**config.mk**
```make
export PLATFORM = asap7
export DESIGN_NAME = op_issuer_flat
export DESIGN_NICKNAME = d
export VERILOG_FILES = /design/src/rtl/op_issuer_if.sv /design/src/rtl/op_issuer.sv /design/src/flat_wrapper.sv
export SDC_FILE = /design/constraint.sdc
export NUM_CORES = 1
export LEC_CHECK = 0
export BUFFER_PORTS_ARGS = -buffer_cell BUFx2_ASAP7_75t_R
export CORE_MARGIN = 1
export CORE_UTILIZATION = 55
export CORNER = TC
export CTS_BUF_LIST = BUFx16f_ASAP7_75t_R
export DETAILED_ROUTE_END_ITERATION = 16
export MAX_ROUTING_LAYER = M5
export PLACE_DENSITY = 0.77
export SETUP_SLACK_MARGIN = 5.0
export SLEW_MARGIN = 20
export SYNTH_ARGS = -nofsm -noshare
export SYNTH_HDL_FRONTEND = slang
export SYNTH_SLANG_ARGS = --single-unit
export TNS_END_PERCENT = 50
```
**constraint.sdc**
```tcl
# times in ps, capacitances in fF
create_clock -name clk -period 680 [get_ports clk]
set_input_delay 102 -clock clk [delete_from_list [all_inputs] [get_ports clk]]
set_output_delay 102 -clock clk [all_outputs]
set_load 5 [all_outputs]
```
**src/rtl/op_issuer_if.sv**
```systemverilog
// Opcode issue bus between the sequencer (master) and the opcode decoder (slave).
// Carries a valid/ready handshake plus the opcode being offered.
interface op_issuer_if #(
    parameter int OP_WIDTH = 4
);
    logic                op_valid;
    logic                op_ready;
    logic [OP_WIDTH-1:0] opcode;

    modport master (output op_valid, output opcode, input op_ready);
    modport slave  (input op_valid, input opcode, output op_ready);
endinterface

```
**src/rtl/op_issuer.sv**
```systemverilog
// Program sequencer: fetches {rep, opcode} words and issues each opcode rep+1 times.
// Latency: start in cycle 0 -> op_valid in cycle 2; one FETCH bubble per new word.
// Backpressure: opcode/pc held with op_valid high until op_ready. Option: OP_ISSUER_LOOP_EN.
module op_issuer #(
    parameter  int OP_WIDTH  = 4,
    parameter  int REP_WIDTH = 4,
    parameter  int DEPTH     = 16,
    localparam int AW        = $clog2(DEPTH)
) (
    input  logic                          clk,
    input  logic                          rst_n,
    input  logic                          prog_we,
    input  logic [AW-1:0]                 prog_addr,
    input  logic [REP_WIDTH+OP_WIDTH-1:0] prog_data,
    input  logic                          start,
`ifdef OP_ISSUER_LOOP_EN
    input  logic                          stop,
`endif
    op_issuer_if.master                   iss,
    output logic [AW-1:0]                 pc,
    output logic                          busy,
    output logic                          done
);
    localparam int W = REP_WIDTH + OP_WIDTH;
    localparam logic [OP_WIDTH-1:0] HALT    = '1;
    localparam logic [AW-1:0]       LAST_PC = AW'(DEPTH - 1);

    typedef enum logic [1:0] {S_IDLE, S_FETCH, S_ISSUE, S_DONE} state_t;

    state_t                state_q, state_d;
    logic [AW-1:0]         pc_q, pc_d;
    logic [REP_WIDTH-1:0]  rep_q, rep_d;
    logic [OP_WIDTH-1:0]   opcode_q, opcode_d;
    logic [W-1:0]          mem [DEPTH];
    logic [W-1:0]          rd_q;
    logic [OP_WIDTH-1:0]   fetch_op;
    logic [REP_WIDTH-1:0]  fetch_rep;
    logic                  end_to_done;

    assign fetch_op  = rd_q[OP_WIDTH-1:0];
    assign fetch_rep = rd_q[W-1:OP_WIDTH];

    // At end of program the loop build wraps unless stop is asserted.
`ifdef OP_ISSUER_LOOP_EN
    assign end_to_done = stop;
`else
    assign end_to_done = 1'b1;
`endif

    always_comb begin
        state_d  = state_q;
        pc_d     = pc_q;
        rep_d    = rep_q;
        opcode_d = opcode_q;
        case (state_q)
            S_IDLE: begin
                if (start) begin
                    pc_d    = '0;
                    state_d = S_FETCH;
                end
            end
            S_FETCH: begin
                if (fetch_op == HALT) begin
                    if (end_to_done) begin
                        state_d = S_DONE;
                    end else begin
                        pc_d    = '0;
                        state_d = S_FETCH;
                    end
                end else begin
                    opcode_d = fetch_op;
                    rep_d    = fetch_rep;
                    state_d  = S_ISSUE;
                end
            end
            S_ISSUE: begin
                if (iss.op_ready) begin
                    if (rep_q != '0) begin
                        rep_d = rep_q - REP_WIDTH'(1);
                    end else if (pc_q == LAST_PC) begin
                        if (end_to_done) begin
                            state_d = S_DONE;
                        end else begin
                            pc_d    = '0;
                            state_d = S_FETCH;
                        end
                    end else begin
                        pc_d    = pc_q + AW'(1);
                        state_d = S_FETCH;
                    end
                end
            end
            S_DONE:  state_d = S_IDLE;
            default: state_d = S_IDLE;
        endcase
    end

    always_ff @(posedge clk or negedge rst_n) begin
        if (!rst_n) begin
            state_q  <= S_IDLE;
            pc_q     <= '0;
            rep_q    <= '0;
            opcode_q <= '0;
        end else begin
            state_q  <= state_d;
            pc_q     <= pc_d;
            rep_q    <= rep_d;
            opcode_q <= opcode_d;
        end
    end

    // Reading at the next pc makes the word available during the FETCH cycle.
    always_ff @(posedge clk) begin
        if (state_q == S_IDLE && prog_we) begin
            mem[prog_addr] <= prog_data;
        end
        rd_q <= mem[pc_d];
    end

    assign iss.op_valid = (state_q == S_ISSUE);
    assign iss.opcode   = opcode_q;
    assign pc           = pc_q;
    assign busy         = (state_q != S_IDLE);
    assign done         = (state_q == S_DONE);
endmodule

```
**src/flat_wrapper.sv**
```systemverilog
// flat-port wrapper written by rule: the top's interface ports become plain ports
module op_issuer_flat 
#(
    parameter  int OP_WIDTH  = 4,
    parameter  int REP_WIDTH = 4,
    parameter  int DEPTH     = 16,
    localparam int AW        = $clog2(DEPTH)
)
  (clk, rst_n, prog_we, prog_addr, prog_data, start, pc, busy, done, iss_op_valid, iss_opcode, iss_op_ready);
  op_issuer_if #(.OP_WIDTH(OP_WIDTH)) iss_i ();
  input  logic clk;
  input  logic rst_n;
  input  logic prog_we;
  input  logic [AW-1:0] prog_addr;
  input  logic [REP_WIDTH+OP_WIDTH-1:0] prog_data;
  input  logic start;
  output logic [AW-1:0] pc;
  output logic busy;
  output logic done;
  output wire logic [$bits(iss_i.op_valid)-1:0] iss_op_valid;
  output wire logic [$bits(iss_i.opcode)-1:0] iss_opcode;
  input wire logic [$bits(iss_i.op_ready)-1:0] iss_op_ready;
  assign iss_op_valid = iss_i.op_valid;
  assign iss_opcode = iss_i.opcode;
  assign iss_i.op_ready = iss_op_ready;
  op_issuer #(.OP_WIDTH(OP_WIDTH), .REP_WIDTH(REP_WIDTH), .DEPTH(DEPTH)) u_core (.clk(clk), .rst_n(rst_n), .prog_we(prog_we), .prog_addr(prog_addr), .prog_data(prog_data), .start(start), .iss(iss_i), .pc(pc), .busy(busy), .done(done));
endmodule
```
==> summary.txt, run 1 <==
CTS
  – Resized cells post-CTS: 0
  – Post-CTS setup buffer count: 0
  – Clock latency at the later pin of the worst-skew pair: 62 ps
  – Clk slew on worst S/H paths: 11 ps
  – Root Buffer: BUFx16f
  – CTS Buf Count: 17
  – Htree depth: 4
  – Hold Buf Count CTS: 0
  – CTS tree: done
  – Worst-case clock buffer depth: 2
  – CTS sink cnt: 150

STA
  – Final TNS setup: 0 ps
  – Final setup vio count: 0
  – Min Tclk post-route: 451 ps
  – Slew headroom: 0.489
  – Final period utilization: 0.663
  – Slew @ Worst Pin: 164 ps
  – RSZ-0062 raised after global routing: false
  – Hold Vio Cnt, Final: 0
  – Highest clock rate: 2.22 GHz
  – Worst Skew: 8.48 ps
  – Final max-slew violation count: 0

Synth
  – Async set-or-reset flop fraction in the synthesized netlist: 0.0933
  – Synth cell count leaders: 139 x NAND2x1, 136 x DFFHQNx1, 91 x OA21x2, 76 x AO21x1, 56 x NOR2x1
  – Mapped cell area: 101 um2
  – Seq/Total Area, Yosys: 0.447
  – Distinct cells, synth: 32
  – Syn Inst Count: 771
  – YS warnings: 1
  – Area leader, netlist: DFFHQNx1
  – Top cells by area, synth: DFFHQNx1 39%, NAND2x1 12%, OA21x2 9.2%
  – Syn Area/Cell: 0.131 um2
  – Most used DFF post-synth: DFFHQNx1
  – Yosys top cell area share: 0.394
  – Most common cell in the synthesized netlist: NAND2x1
  – Yosys reg bits: 150

Outcome
  – Status: complete, no violations

Worst setup path
  – Data required, critical path: 729 ps
  – R2r worst-path depth: 11
  – CP delay by family, top: buffers and inverters
  – WP buf/inv: 4
  – CP max stage cell: DFFASRHQNx1
  – CP cell instances: INVx1 -> AO221x1 -> OA21x2 -> OAI21x1 -> INVx3 -> BUFx16f -> BUFx16f -> NAND2x1 -> OA211x2 -> OA21x2 -> OR4x1
  – Largest stage delay, worst path: 94 ps
  – Reg2reg end: u_core.rd_q[1]
  – Peak fanout along the critical path: 38
  – Setup Crit Path Kind: reg2reg
  – Crit path DAT: 500 ps
  – Worst setup SP type: flip-flop
  – Crit path capture type: flip-flop
  – Critical R2R Launch: u_core.state_q[0]
  – FF-to-FF setup slack: approximately 230 ps

Drt
  – Vias/cell: around 7.5
  – DRT iter0 DRCs: 221
  – M3 wire length: 978 um
  – Post-DRT Antenna Nets: 0
  – Routed wire length: 1990 um
  – DRT Pass-1 Iters: 3
  – M4 wire length: 163 um
  – Total number of vias: ~6700
  – WL M2: approximately 800 um
  – DR DRC count: 0
  – WL per Instance: 2.22 um

Cells and area
  – Non-filler instance count after layout: approximately 890
  – Filler cell count: 873
  – Layout net count: 800
  – Share of layout cells above drive strength 1: 0.269
  – # diodes: 0
  – Layout area overhead: 8.53%

Global route
  – Vias in the first global route: between 6000 and 7000
  – First-pass GRT wire length: 3140 um
  – Largest net degree at the start of global routing: 91
  – GRT Resource Usage Total: 0.132
  – Gr ovfl total: 0

Floorplan
  – Core area: 179 um2
  – Starting density of the core: 0.564
  – Die H: roughly 16 um
  – Num rows: 49
  – Die area: 241 um2
  – DIE WIDTH: 15.5 um
  – Io pins: 28

Placed design
  – DPL Wire Length: about 1400 um
  – Routability cong.: 0.613
  – IO buf count: 27
  – Placed Cells: 860

Flow run
  – MaxCap Viol Count: 0

Power
  – Pwr Density: around 11000 nW/um2
  – Static leakage: roughly 94 nW
  – Peak VDD IR: just over 3 mV

Min path
  – Worst min-delay path class: in2async
==> logic make-up (layout without fill, tap and decap cells) <==
family | after synthesis | after routing | share of synthesized area
AND/OR/NAND/NOR | 266 | 266 | 0.236
buffers and inverters | 108 | 120 | 0.0657
other | 1 | 14 | 0.000434
AO/OA/AOI/OAI | 246 | 246 | 0.251
flip-flops | 150 | 150 | 0.447
==> state kept, by name (all words and copies together), names as in the netlist <==
register	flops
u_core.mem	128
u_core.rep_q	4
u_core.state_q	2
u_core.pc	4
u_core.rd_q	8
u_core.iss.opcode	4
==> how the worst max path moves through the flow <==
stage                       from              to  slack, ps  cells past startpoint
2_1_floorplan       iss_op_ready  u_core.rd_q[4]        306                     10
3_3_place_gp        iss_op_ready  u_core.rd_q[7]        198                     10
3_5_place_dp        iss_op_ready  u_core.rd_q[1]        193                     10
4_1_cts        u_core.state_q[0]  u_core.rd_q[1]        203                      9
5_1_grt        u_core.state_q[0]  u_core.rd_q[1]        217                     11
6_report       u_core.state_q[0]  u_core.rd_q[1]        229                     11
==> cell usage in the layout, fill, tap and decap left out, types with 2 or more instances in the layout <==
master,instances
TIEHIx1,14
NOR2x1,56
AO32x1,16
OAI21x1,2
AO21x1,76
AND3x1,26
AOI21x1,22
OA21x2,91
OR4x1,11
INVx2,7
OR3x1,5
DFFHQNx1,136
AOI22x1,3
BUFx2,27
AND2x2,23
INVx1,58
INVx3,4
DFFASRHQNx1,14
NAND2x1,139
BUFx3,2
OA211x2,34
BUFx16f,19
==> layer usage <==
layer  vias to the layer above  global-route usage  part of all wire
M6                           0                   -                 0
M1                        2607                   -                 -
M7                           -                   -                 0
M5                           0              0.0264             0.024
M2                        3740               0.242              0.40
M4                          43              0.0234             0.082
M3                         356               0.204              0.49
==> where the power goes <==
part,switching [mW],internal [mW],leakage [nW]
logic,0.150,0.206,51.8
clock network,0.113,0.177,9.62
registers,0.104,0.496,33.1
total,0.367,0.879,94.5
==> cell type report <==
| class | count | area, um2 | area share |
|---|---|---|---|
| well taps | 98 | 2.86 | 0.0262 |
| tie cells | 14 | 0.612 | 0.00560 |
| clock buffers | 17 | 5.45 | 0.0499 |
| multi-input cells | 512 | 49.0 | 0.449 |
| clock inverters | 15 | 0.962 | 0.00881 |
| inverters | 57 | 2.58 | 0.0236 |
| flip-flops and latches | 150 | 45.0 | 0.412 |
| repair buffers | 31 | 2.78 | 0.0255 |
==> through the flow <==
stage / hold WS [ps] / total power [mW] / util / instance area (um2) / setup WS, ps
6_report: 46.2 / 1.25 / 0.612 / 109 / 229
5_1_grt: 45.7 / 1.28 / 0.612 / 109 / 217
4_1_cts: 47.7 / 1.24 / 0.608 / 109 / 203
3_5_place_dp: 56.6 / 0.956 / 0.572 / 102 / 193
3_3_place_gp: 56.5 / 0.951 / 0.572 / 102 / 198
2_1_floorplan: 46.5 / 0.912 / - / 101 / 306
Note: power is estimated with default switching activity, not from simulation.
==> run 2, diff against run 1 <==
- PLACE_DENSITY: 0.77 -> 0.8
- clock period: 680 -> 390 ps (I/O delays scaled with it)
==> summary.txt, run 2 (synthesized netlist as in run 1, its figures left out) <==
STA
  – Min Tclk post-route: 371 ps (was 451 ps)
  – Final TNS setup: 0 ps (unchanged)
  – Slew headroom: 0.542 (was 0.489)
  – Highest clock rate: 2.70 GHz (was 2.22 GHz)
  – Slew @ Worst Pin: 146 ps (was 164 ps)
  – Final max-slew violation count: 0 (unchanged)
  – Final period utilization: 0.951 (was 0.663)
  – Worst setup margin: 19.2 ps (was 229 ps)
  – Hold Vio Cnt, Final: 0 (unchanged)
  – RSZ-0062 raised after global routing: false (unchanged)
  – Worst Skew: 6.52 ps (was 8.48 ps)
  – Final setup vio count: 0 (unchanged)

Worst setup path
  – Worst setup SP type: flip-flop (unchanged)
  – Data required, critical path: 441 ps (was 729 ps)
  – Crit path DAT: 422 ps (was 500 ps)
  – Crit path capture type: flip-flop (unchanged)
  – R2r worst-path depth: 9 (was 11)
  – FF-to-FF setup slack: 19 ps (was 229 ps)
  – Reg2reg end: u_core.rd_q[6] (was u_core.rd_q[1])
  – Critical R2R Launch: u_core.state_q[0] (unchanged)
  – Peak fanout along the critical path: 21 (was 38)
  – Setup Crit Path Kind: reg2reg (unchanged)

Cells and area
  – Most frequent cells in the layout: 139 x NAND2x1, 136 x DFFHQNx1, 91 x OA21x2, 76 x AO21x1, 57 x INVx1 (was 139 x NAND2x1, 136 x DFFHQNx1, 91 x OA21x2, 76 x AO21x1, 58 x INVx1)
  – # diodes: 0 (unchanged)
  – Max FFs per register: 128 (unchanged)
  – Design Area, Final: 111 um2 (was 109 um2)
  – Top flop regs: u_core.mem: 128 flops, u_core.rd_q: 8 flops (unchanged)
  – Commonest non-fill, non-tap cell in the layout: NAND2x1 (unchanged)
  – Share of layout cells above drive strength 1: 0.289 (was 0.269)
  – Layout net count: 822 (was 800)
  – Layout area overhead: 10.4% (was 8.53%)
  – Biggest register: u_core.mem (unchanged)

Power
  – Static leakage: 98.2 nW (was 94.5 nW)
  – Pwr Density: 19800 nW/um2 (was 11400 nW/um2)
  – Peak VDD IR: 4.80 mV (was 3.10 mV)
  – Tot Pwr: 2.20 mW (was 1.25 mW)

Drt
  – DRT Pass-1 Iters: 4 (was 3)
  – DRT iter0 DRCs: 168 (was 221)
  – Routed wire length: 2020 um (was 1990 um)
  – Post-DRT Antenna Nets: 0 (unchanged)
  – Total number of vias: 6854 (was 6746)
  – M4 wire length: 196 um (was 163 um)
  – Vias/cell: 7.49 (was 7.55)
  – WL per Instance: 2.21 um (was 2.22 um)
  – DR DRC count: 0 (unchanged)
  – M3 wire length: 1000 um (was 978 um)
  – WL M2: 785 um (was 797 um)

CTS
  – Clock latency at the later pin of the worst-skew pair: 61 ps (was 62 ps)
  – Post-CTS setup buffer count: 0 (unchanged)
  – Worst-case clock buffer depth: 2 (unchanged)
  – Htree depth: 4 (unchanged)
  – CTS sink cnt: 150 (unchanged)
  – Root Buffer: BUFx16f (unchanged)
  – Hold Buf Count CTS: 0 (unchanged)
  – Clk slew on worst S/H paths: 11 ps (about the same)
  – CTS tree: done (unchanged)
  – Resized cells post-CTS: 0 (unchanged)
  – CTS Buf Count: 17 (unchanged)

Outcome
  – Status: complete, no violations (unchanged)

Floorplan
  – DIE WIDTH: 15.5 um (unchanged)
  – Die area: 241 um2 (unchanged)
  – Core area: 179 um2 (unchanged)
  – Die H: 15.5 um (unchanged)
  – Io pins: 28 (unchanged)
  – Num rows: 49 (unchanged)
  – Starting density of the core: 0.564 (unchanged)

Placed design
  – Dpl ws: 22.4 ps (was 193 ps)
  – IO buf count: 27 (unchanged)
  – Placed Area: 105 um2 (was 102 um2)
  – DPL Wire Length: 1390 um (was 1350 um)
  – Routability cong.: 0.676 (was 0.613)

Global route
  – Vias in the first global route: 6187 (was 6104)
  – First-pass GRT wire length: 3140 um (about the same)
  – Largest net degree at the start of global routing: 33 (was 91)
  – GRT Resource Usage Total: 0.133 (was 0.132)
  – Gr ovfl total: 0 (unchanged)

Flow run
  – MaxCap Viol Count: 0 (unchanged)

Min path
  – Worst min-delay path class: in2async (unchanged)
run 2: worst max-delay path by stage:
stage	start	to
2_1_floorplan	u_core.rep_q[0]	u_core.rd_q[5]
3_3_place_gp	iss_op_ready	u_core.rd_q[3]
3_5_place_dp	iss_op_ready	u_core.rd_q[3]
4_1_cts	u_core.rep_q[2]	u_core.rd_q[0]
5_1_grt	u_core.rep_q[2]	u_core.rd_q[4]
6_report	u_core.state_q[0]	u_core.rd_q[6]
run 2: worst max-delay path: stages, from the launching register on:
cell and delay [ps]:
DFFASRHQNx1 83, INVx1 21, AO221x1 34, OA21x2 26, OAI21x1 12, INVx3 35
BUFx3 45, OA211x2 40, OA21x2 26, OR4x1 35
run 2: per-stage QoR:
step	util	std cells	hold slack, ps
5_1_grt	0.622	915	5.16
6_report	0.622	915	5.79
3_3_place_gp	0.586	884	53.0
4_1_cts	0.622	915	4.67
3_5_place_dp	0.586	884	51.9
2_1_floorplan	-	784	37.3
run 2: cell type report:
cell class | count | area, um2
inverters | 57 | 2.58
well taps | 98 | 2.86
clock buffers | 18 | 5.77
clock inverters | 13 | 0.802
multi-input cells | 512 | 49.0
flip-flops and latches | 150 | 45.0
repair buffers | 53 | 4.53
fillers | 861 | 67.4
tie cells | 14 | 0.612
run 2: layer usage:
layer / part of all wire / track usage / vias up
M2: 0.39 / 0.243 / 3788
M3: 0.49 / 0.205 / 382
M5: 0.020 / 0.0238 / 0
M1: - / - / 2650
M4: 0.097 / 0.0255 / 34
M6: 0 / - / 0
M7: 0 / - / -
run 2: power by group:
group / switching [mW] / internal, mW / total, mW
logic: 0.267 / 0.371 / 0.638
clock network: 0.196 / 0.323 / 0.519
registers: 0.176 / 0.865 / 1.04
==> run 3, diff against run 2 <==
- CTS_BUF_LIST: BUFx16f_ASAP7_75t_R -> BUFx8_ASAP7_75t_R BUFx16f_ASAP7_75t_R
==> summary.txt, run 3 (synthesized netlist as in run 1, its figures left out) <==
CTS
  – Root Buffer: BUFx8 (was BUFx16f)
  – Htree depth: 4 (unchanged)
  – Post-CTS setup buffer count: 0 (unchanged)
  – Clock latency at the later pin of the worst-skew pair: 84 ps (was 61 ps)
  – CTS Buf Count: 17 (unchanged)
  – CTS tree: done (unchanged)
  – Clk slew on worst S/H paths: 12 ps (was 11 ps)
  – Worst-case clock buffer depth: 2 (unchanged)
  – CTS sink cnt: 150 (unchanged)

STA
  – Hold WS: -3.00 ps (was 5.79 ps)
  – Final TNS setup: 0 ps (unchanged)
  – Slew headroom: 0.534 (was 0.542)
  – Final period utilization: 0.971 (was 0.951)
  – Worst Skew: 13.6 ps (was 6.52 ps)
  – Min Tclk post-route: 379 ps (was 371 ps)
  – Final setup vio count: 0 (unchanged)
  – Hold Vio Cnt, Final: 4 (was 0)
  – RSZ-0062 raised after global routing: false (unchanged)
  – Final max-slew violation count: 0 (unchanged)
  – Slew @ Worst Pin: 149 ps (was 146 ps)
  – Highest clock rate: 2.64 GHz (was 2.70 GHz)

Worst setup path
  – Setup Crit Path Kind: reg2reg (unchanged)
  – Crit path DAT: 445 ps (was 422 ps)
  – Crit path capture type: flip-flop (unchanged)
  – Peak fanout along the critical path: 16 (was 21)
  – Worst setup SP type: flip-flop (unchanged)
  – Data required, critical path: 456 ps (was 441 ps)

Outcome
  – Status: finished with violations (was complete, no violations)
  – Failing checks: hold timing

Cells and area
  – # diodes: 0 (unchanged)
  – Biggest register: u_core.mem (unchanged)
  – Max FFs per register: 128 (unchanged)
  – Non-filler instance count after layout: 916 (was 915)
  – Layout area overhead: 10.6% (was 10.4%)
  – Commonest non-fill, non-tap cell in the layout: NAND2x1 (unchanged)
  – Most frequent cells in the layout: 139 x NAND2x1, 136 x DFFHQNx1, 91 x OA21x2, 76 x AO21x1, 57 x INVx1 (unchanged)
  – Layout net count: 823 (was 822)
  – Design Area, Final: 111 um2 (about the same)
  – Top flop regs: u_core.mem: 128 flops, u_core.rd_q: 8 flops (unchanged)
  – Share of layout cells above drive strength 1: 0.290 (was 0.289)

Placed design
  – IO buf count: 27 (unchanged)
  – DPL Wire Length: 1390 um (unchanged)
  – Placed Area: 105 um2 (unchanged)
  – Placed Cells: 884 (unchanged)
  – Routability cong.: 0.676 (unchanged)

Floorplan
  – DIE WIDTH: 15.5 um (unchanged)
  – Die H: 15.5 um (unchanged)
  – Die area: 241 um2 (unchanged)
  – Starting density of the core: 0.564 (unchanged)
  – Num rows: 49 (unchanged)
  – Io pins: 28 (unchanged)
  – Core area: 179 um2 (unchanged)

Global route
  – Largest net degree at the start of global routing: 33 (unchanged)
  – First-pass GRT wire length: 3150 um (was 3140 um)
  – Vias in the first global route: 6171 (was 6187)
  – GRT Resource Usage Total: 0.133 (about the same)
  – Gr ovfl total: 0 (unchanged)

Drt
  – DRT iter0 DRCs: 131 (was 168)
  – Total number of vias: 6856 (was 6854)
  – DR DRC count: 0 (unchanged)
  – Routed wire length: 2010 um (was 2020 um)
  – Vias/cell: 7.48 (was 7.49)
  – WL per Instance: 2.20 um (was 2.21 um)
  – Post-DRT Antenna Nets: 0 (unchanged)
  – DRT Pass-1 Iters: 4 (unchanged)

Power
  – Peak VDD IR: 5.34 mV (was 4.80 mV)
  – Static leakage: 98.3 nW (was 98.2 nW)
  – Pwr Density: 19800 nW/um2 (about the same)

Min path
  – Worst min-delay path class: in2async (unchanged)

Flow run
  – MaxCap Viol Count: 0 (unchanged)
==> run 3: repair_timing <==
action	in CTS	in global routing
hold buffers	1	0
resized for setup	0	0
setup endpoints to repair	0	0
hold endpoints to repair	14	0
==> run 3: power by group <==
group / total, mW / internal (mW) / switching [mW]
Combinational: 0.638 / 0.371 / 0.267
Sequential: 1.04 / 0.864 / 0.176
Clock: 0.527 / 0.331 / 0.195
Total: 2.20 / 1.57 / 0.638
==> run 3: final timing paths <==
| check | start | endpoint | cells past startpoint | slack [ps] |
|---|---|---|---|---|
| max | u_core.rep_q[3] | u_core.rd_q[0] | 8 | 11 |
| min | rst_n | u_core.rep_q[3] | 2 | -3 |
| max reg2reg | u_core.rep_q[3] | u_core.rd_q[0] | 8 | 11 |
| min reg2reg | u_core.rd_q[7] | u_core.rep_q[3] | 1 | 40 |
| max in group asynchronous | rst_n | u_core.pc[1] | 2 | 363 |
| min in group clk | iss_op_ready | u_core.rep_q[3] | 4 | 17 |
==> run 3: area by class of cell <==
| class | instances | area, um2 |
|---|---|---|
| fillers | 855 | 67.3 |
| inverters | 57 | 2.58 |
| well taps | 98 | 2.86 |
| tie cells | 14 | 0.612 |
| clock inverters | 11 | 0.685 |
| flip-flops and latches | 150 | 45.0 |
| clock buffers | 20 | 5.98 |
| multi-input cells | 512 | 49.0 |
| repair buffers | 54 | 4.61 |
==> run 3: stage by stage <==
stage | utilization | setup WS, ps | power, mW | hold WS, ps
finish | 0.623 | 11.2 | 2.20 | -3.00
global route | 0.623 | 7.40 | 2.26 | 0.731
CTS | 0.623 | 22.9 | 2.20 | 1.94
detailed placement | 0.586 | 22.4 | 1.68 | 51.9
global placement | 0.586 | 24.9 | 1.67 | 53.0
floorplan | - | 31.6 | 1.59 | 37.3
==> run 3: critical path, cell delays in order (launching register included) <==
cell and delay, ps:
DFFASRHQNx1 71, AND5x2 36, AND3x2 24, OA211x2 37, OR3x4 53, BUFx3 32
OA211x2 43, OA21x2 24, OR4x1 35
==> run 3: layer usage <==
layer / share of wire / vias up / wire, um / GRT usage
M2: 0.38 / 3724 / 775 / 0.243
M6: 0 / 0 / 0 / -
M1: - / 2652 / - / -
M7: 0 / - / 0 / -
M5: 0.017 / 0 / 34 / 0.0208
M3: 0.49 / 448 / 992 / 0.204
M4: 0.10 / 32 / 210 / 0.0283
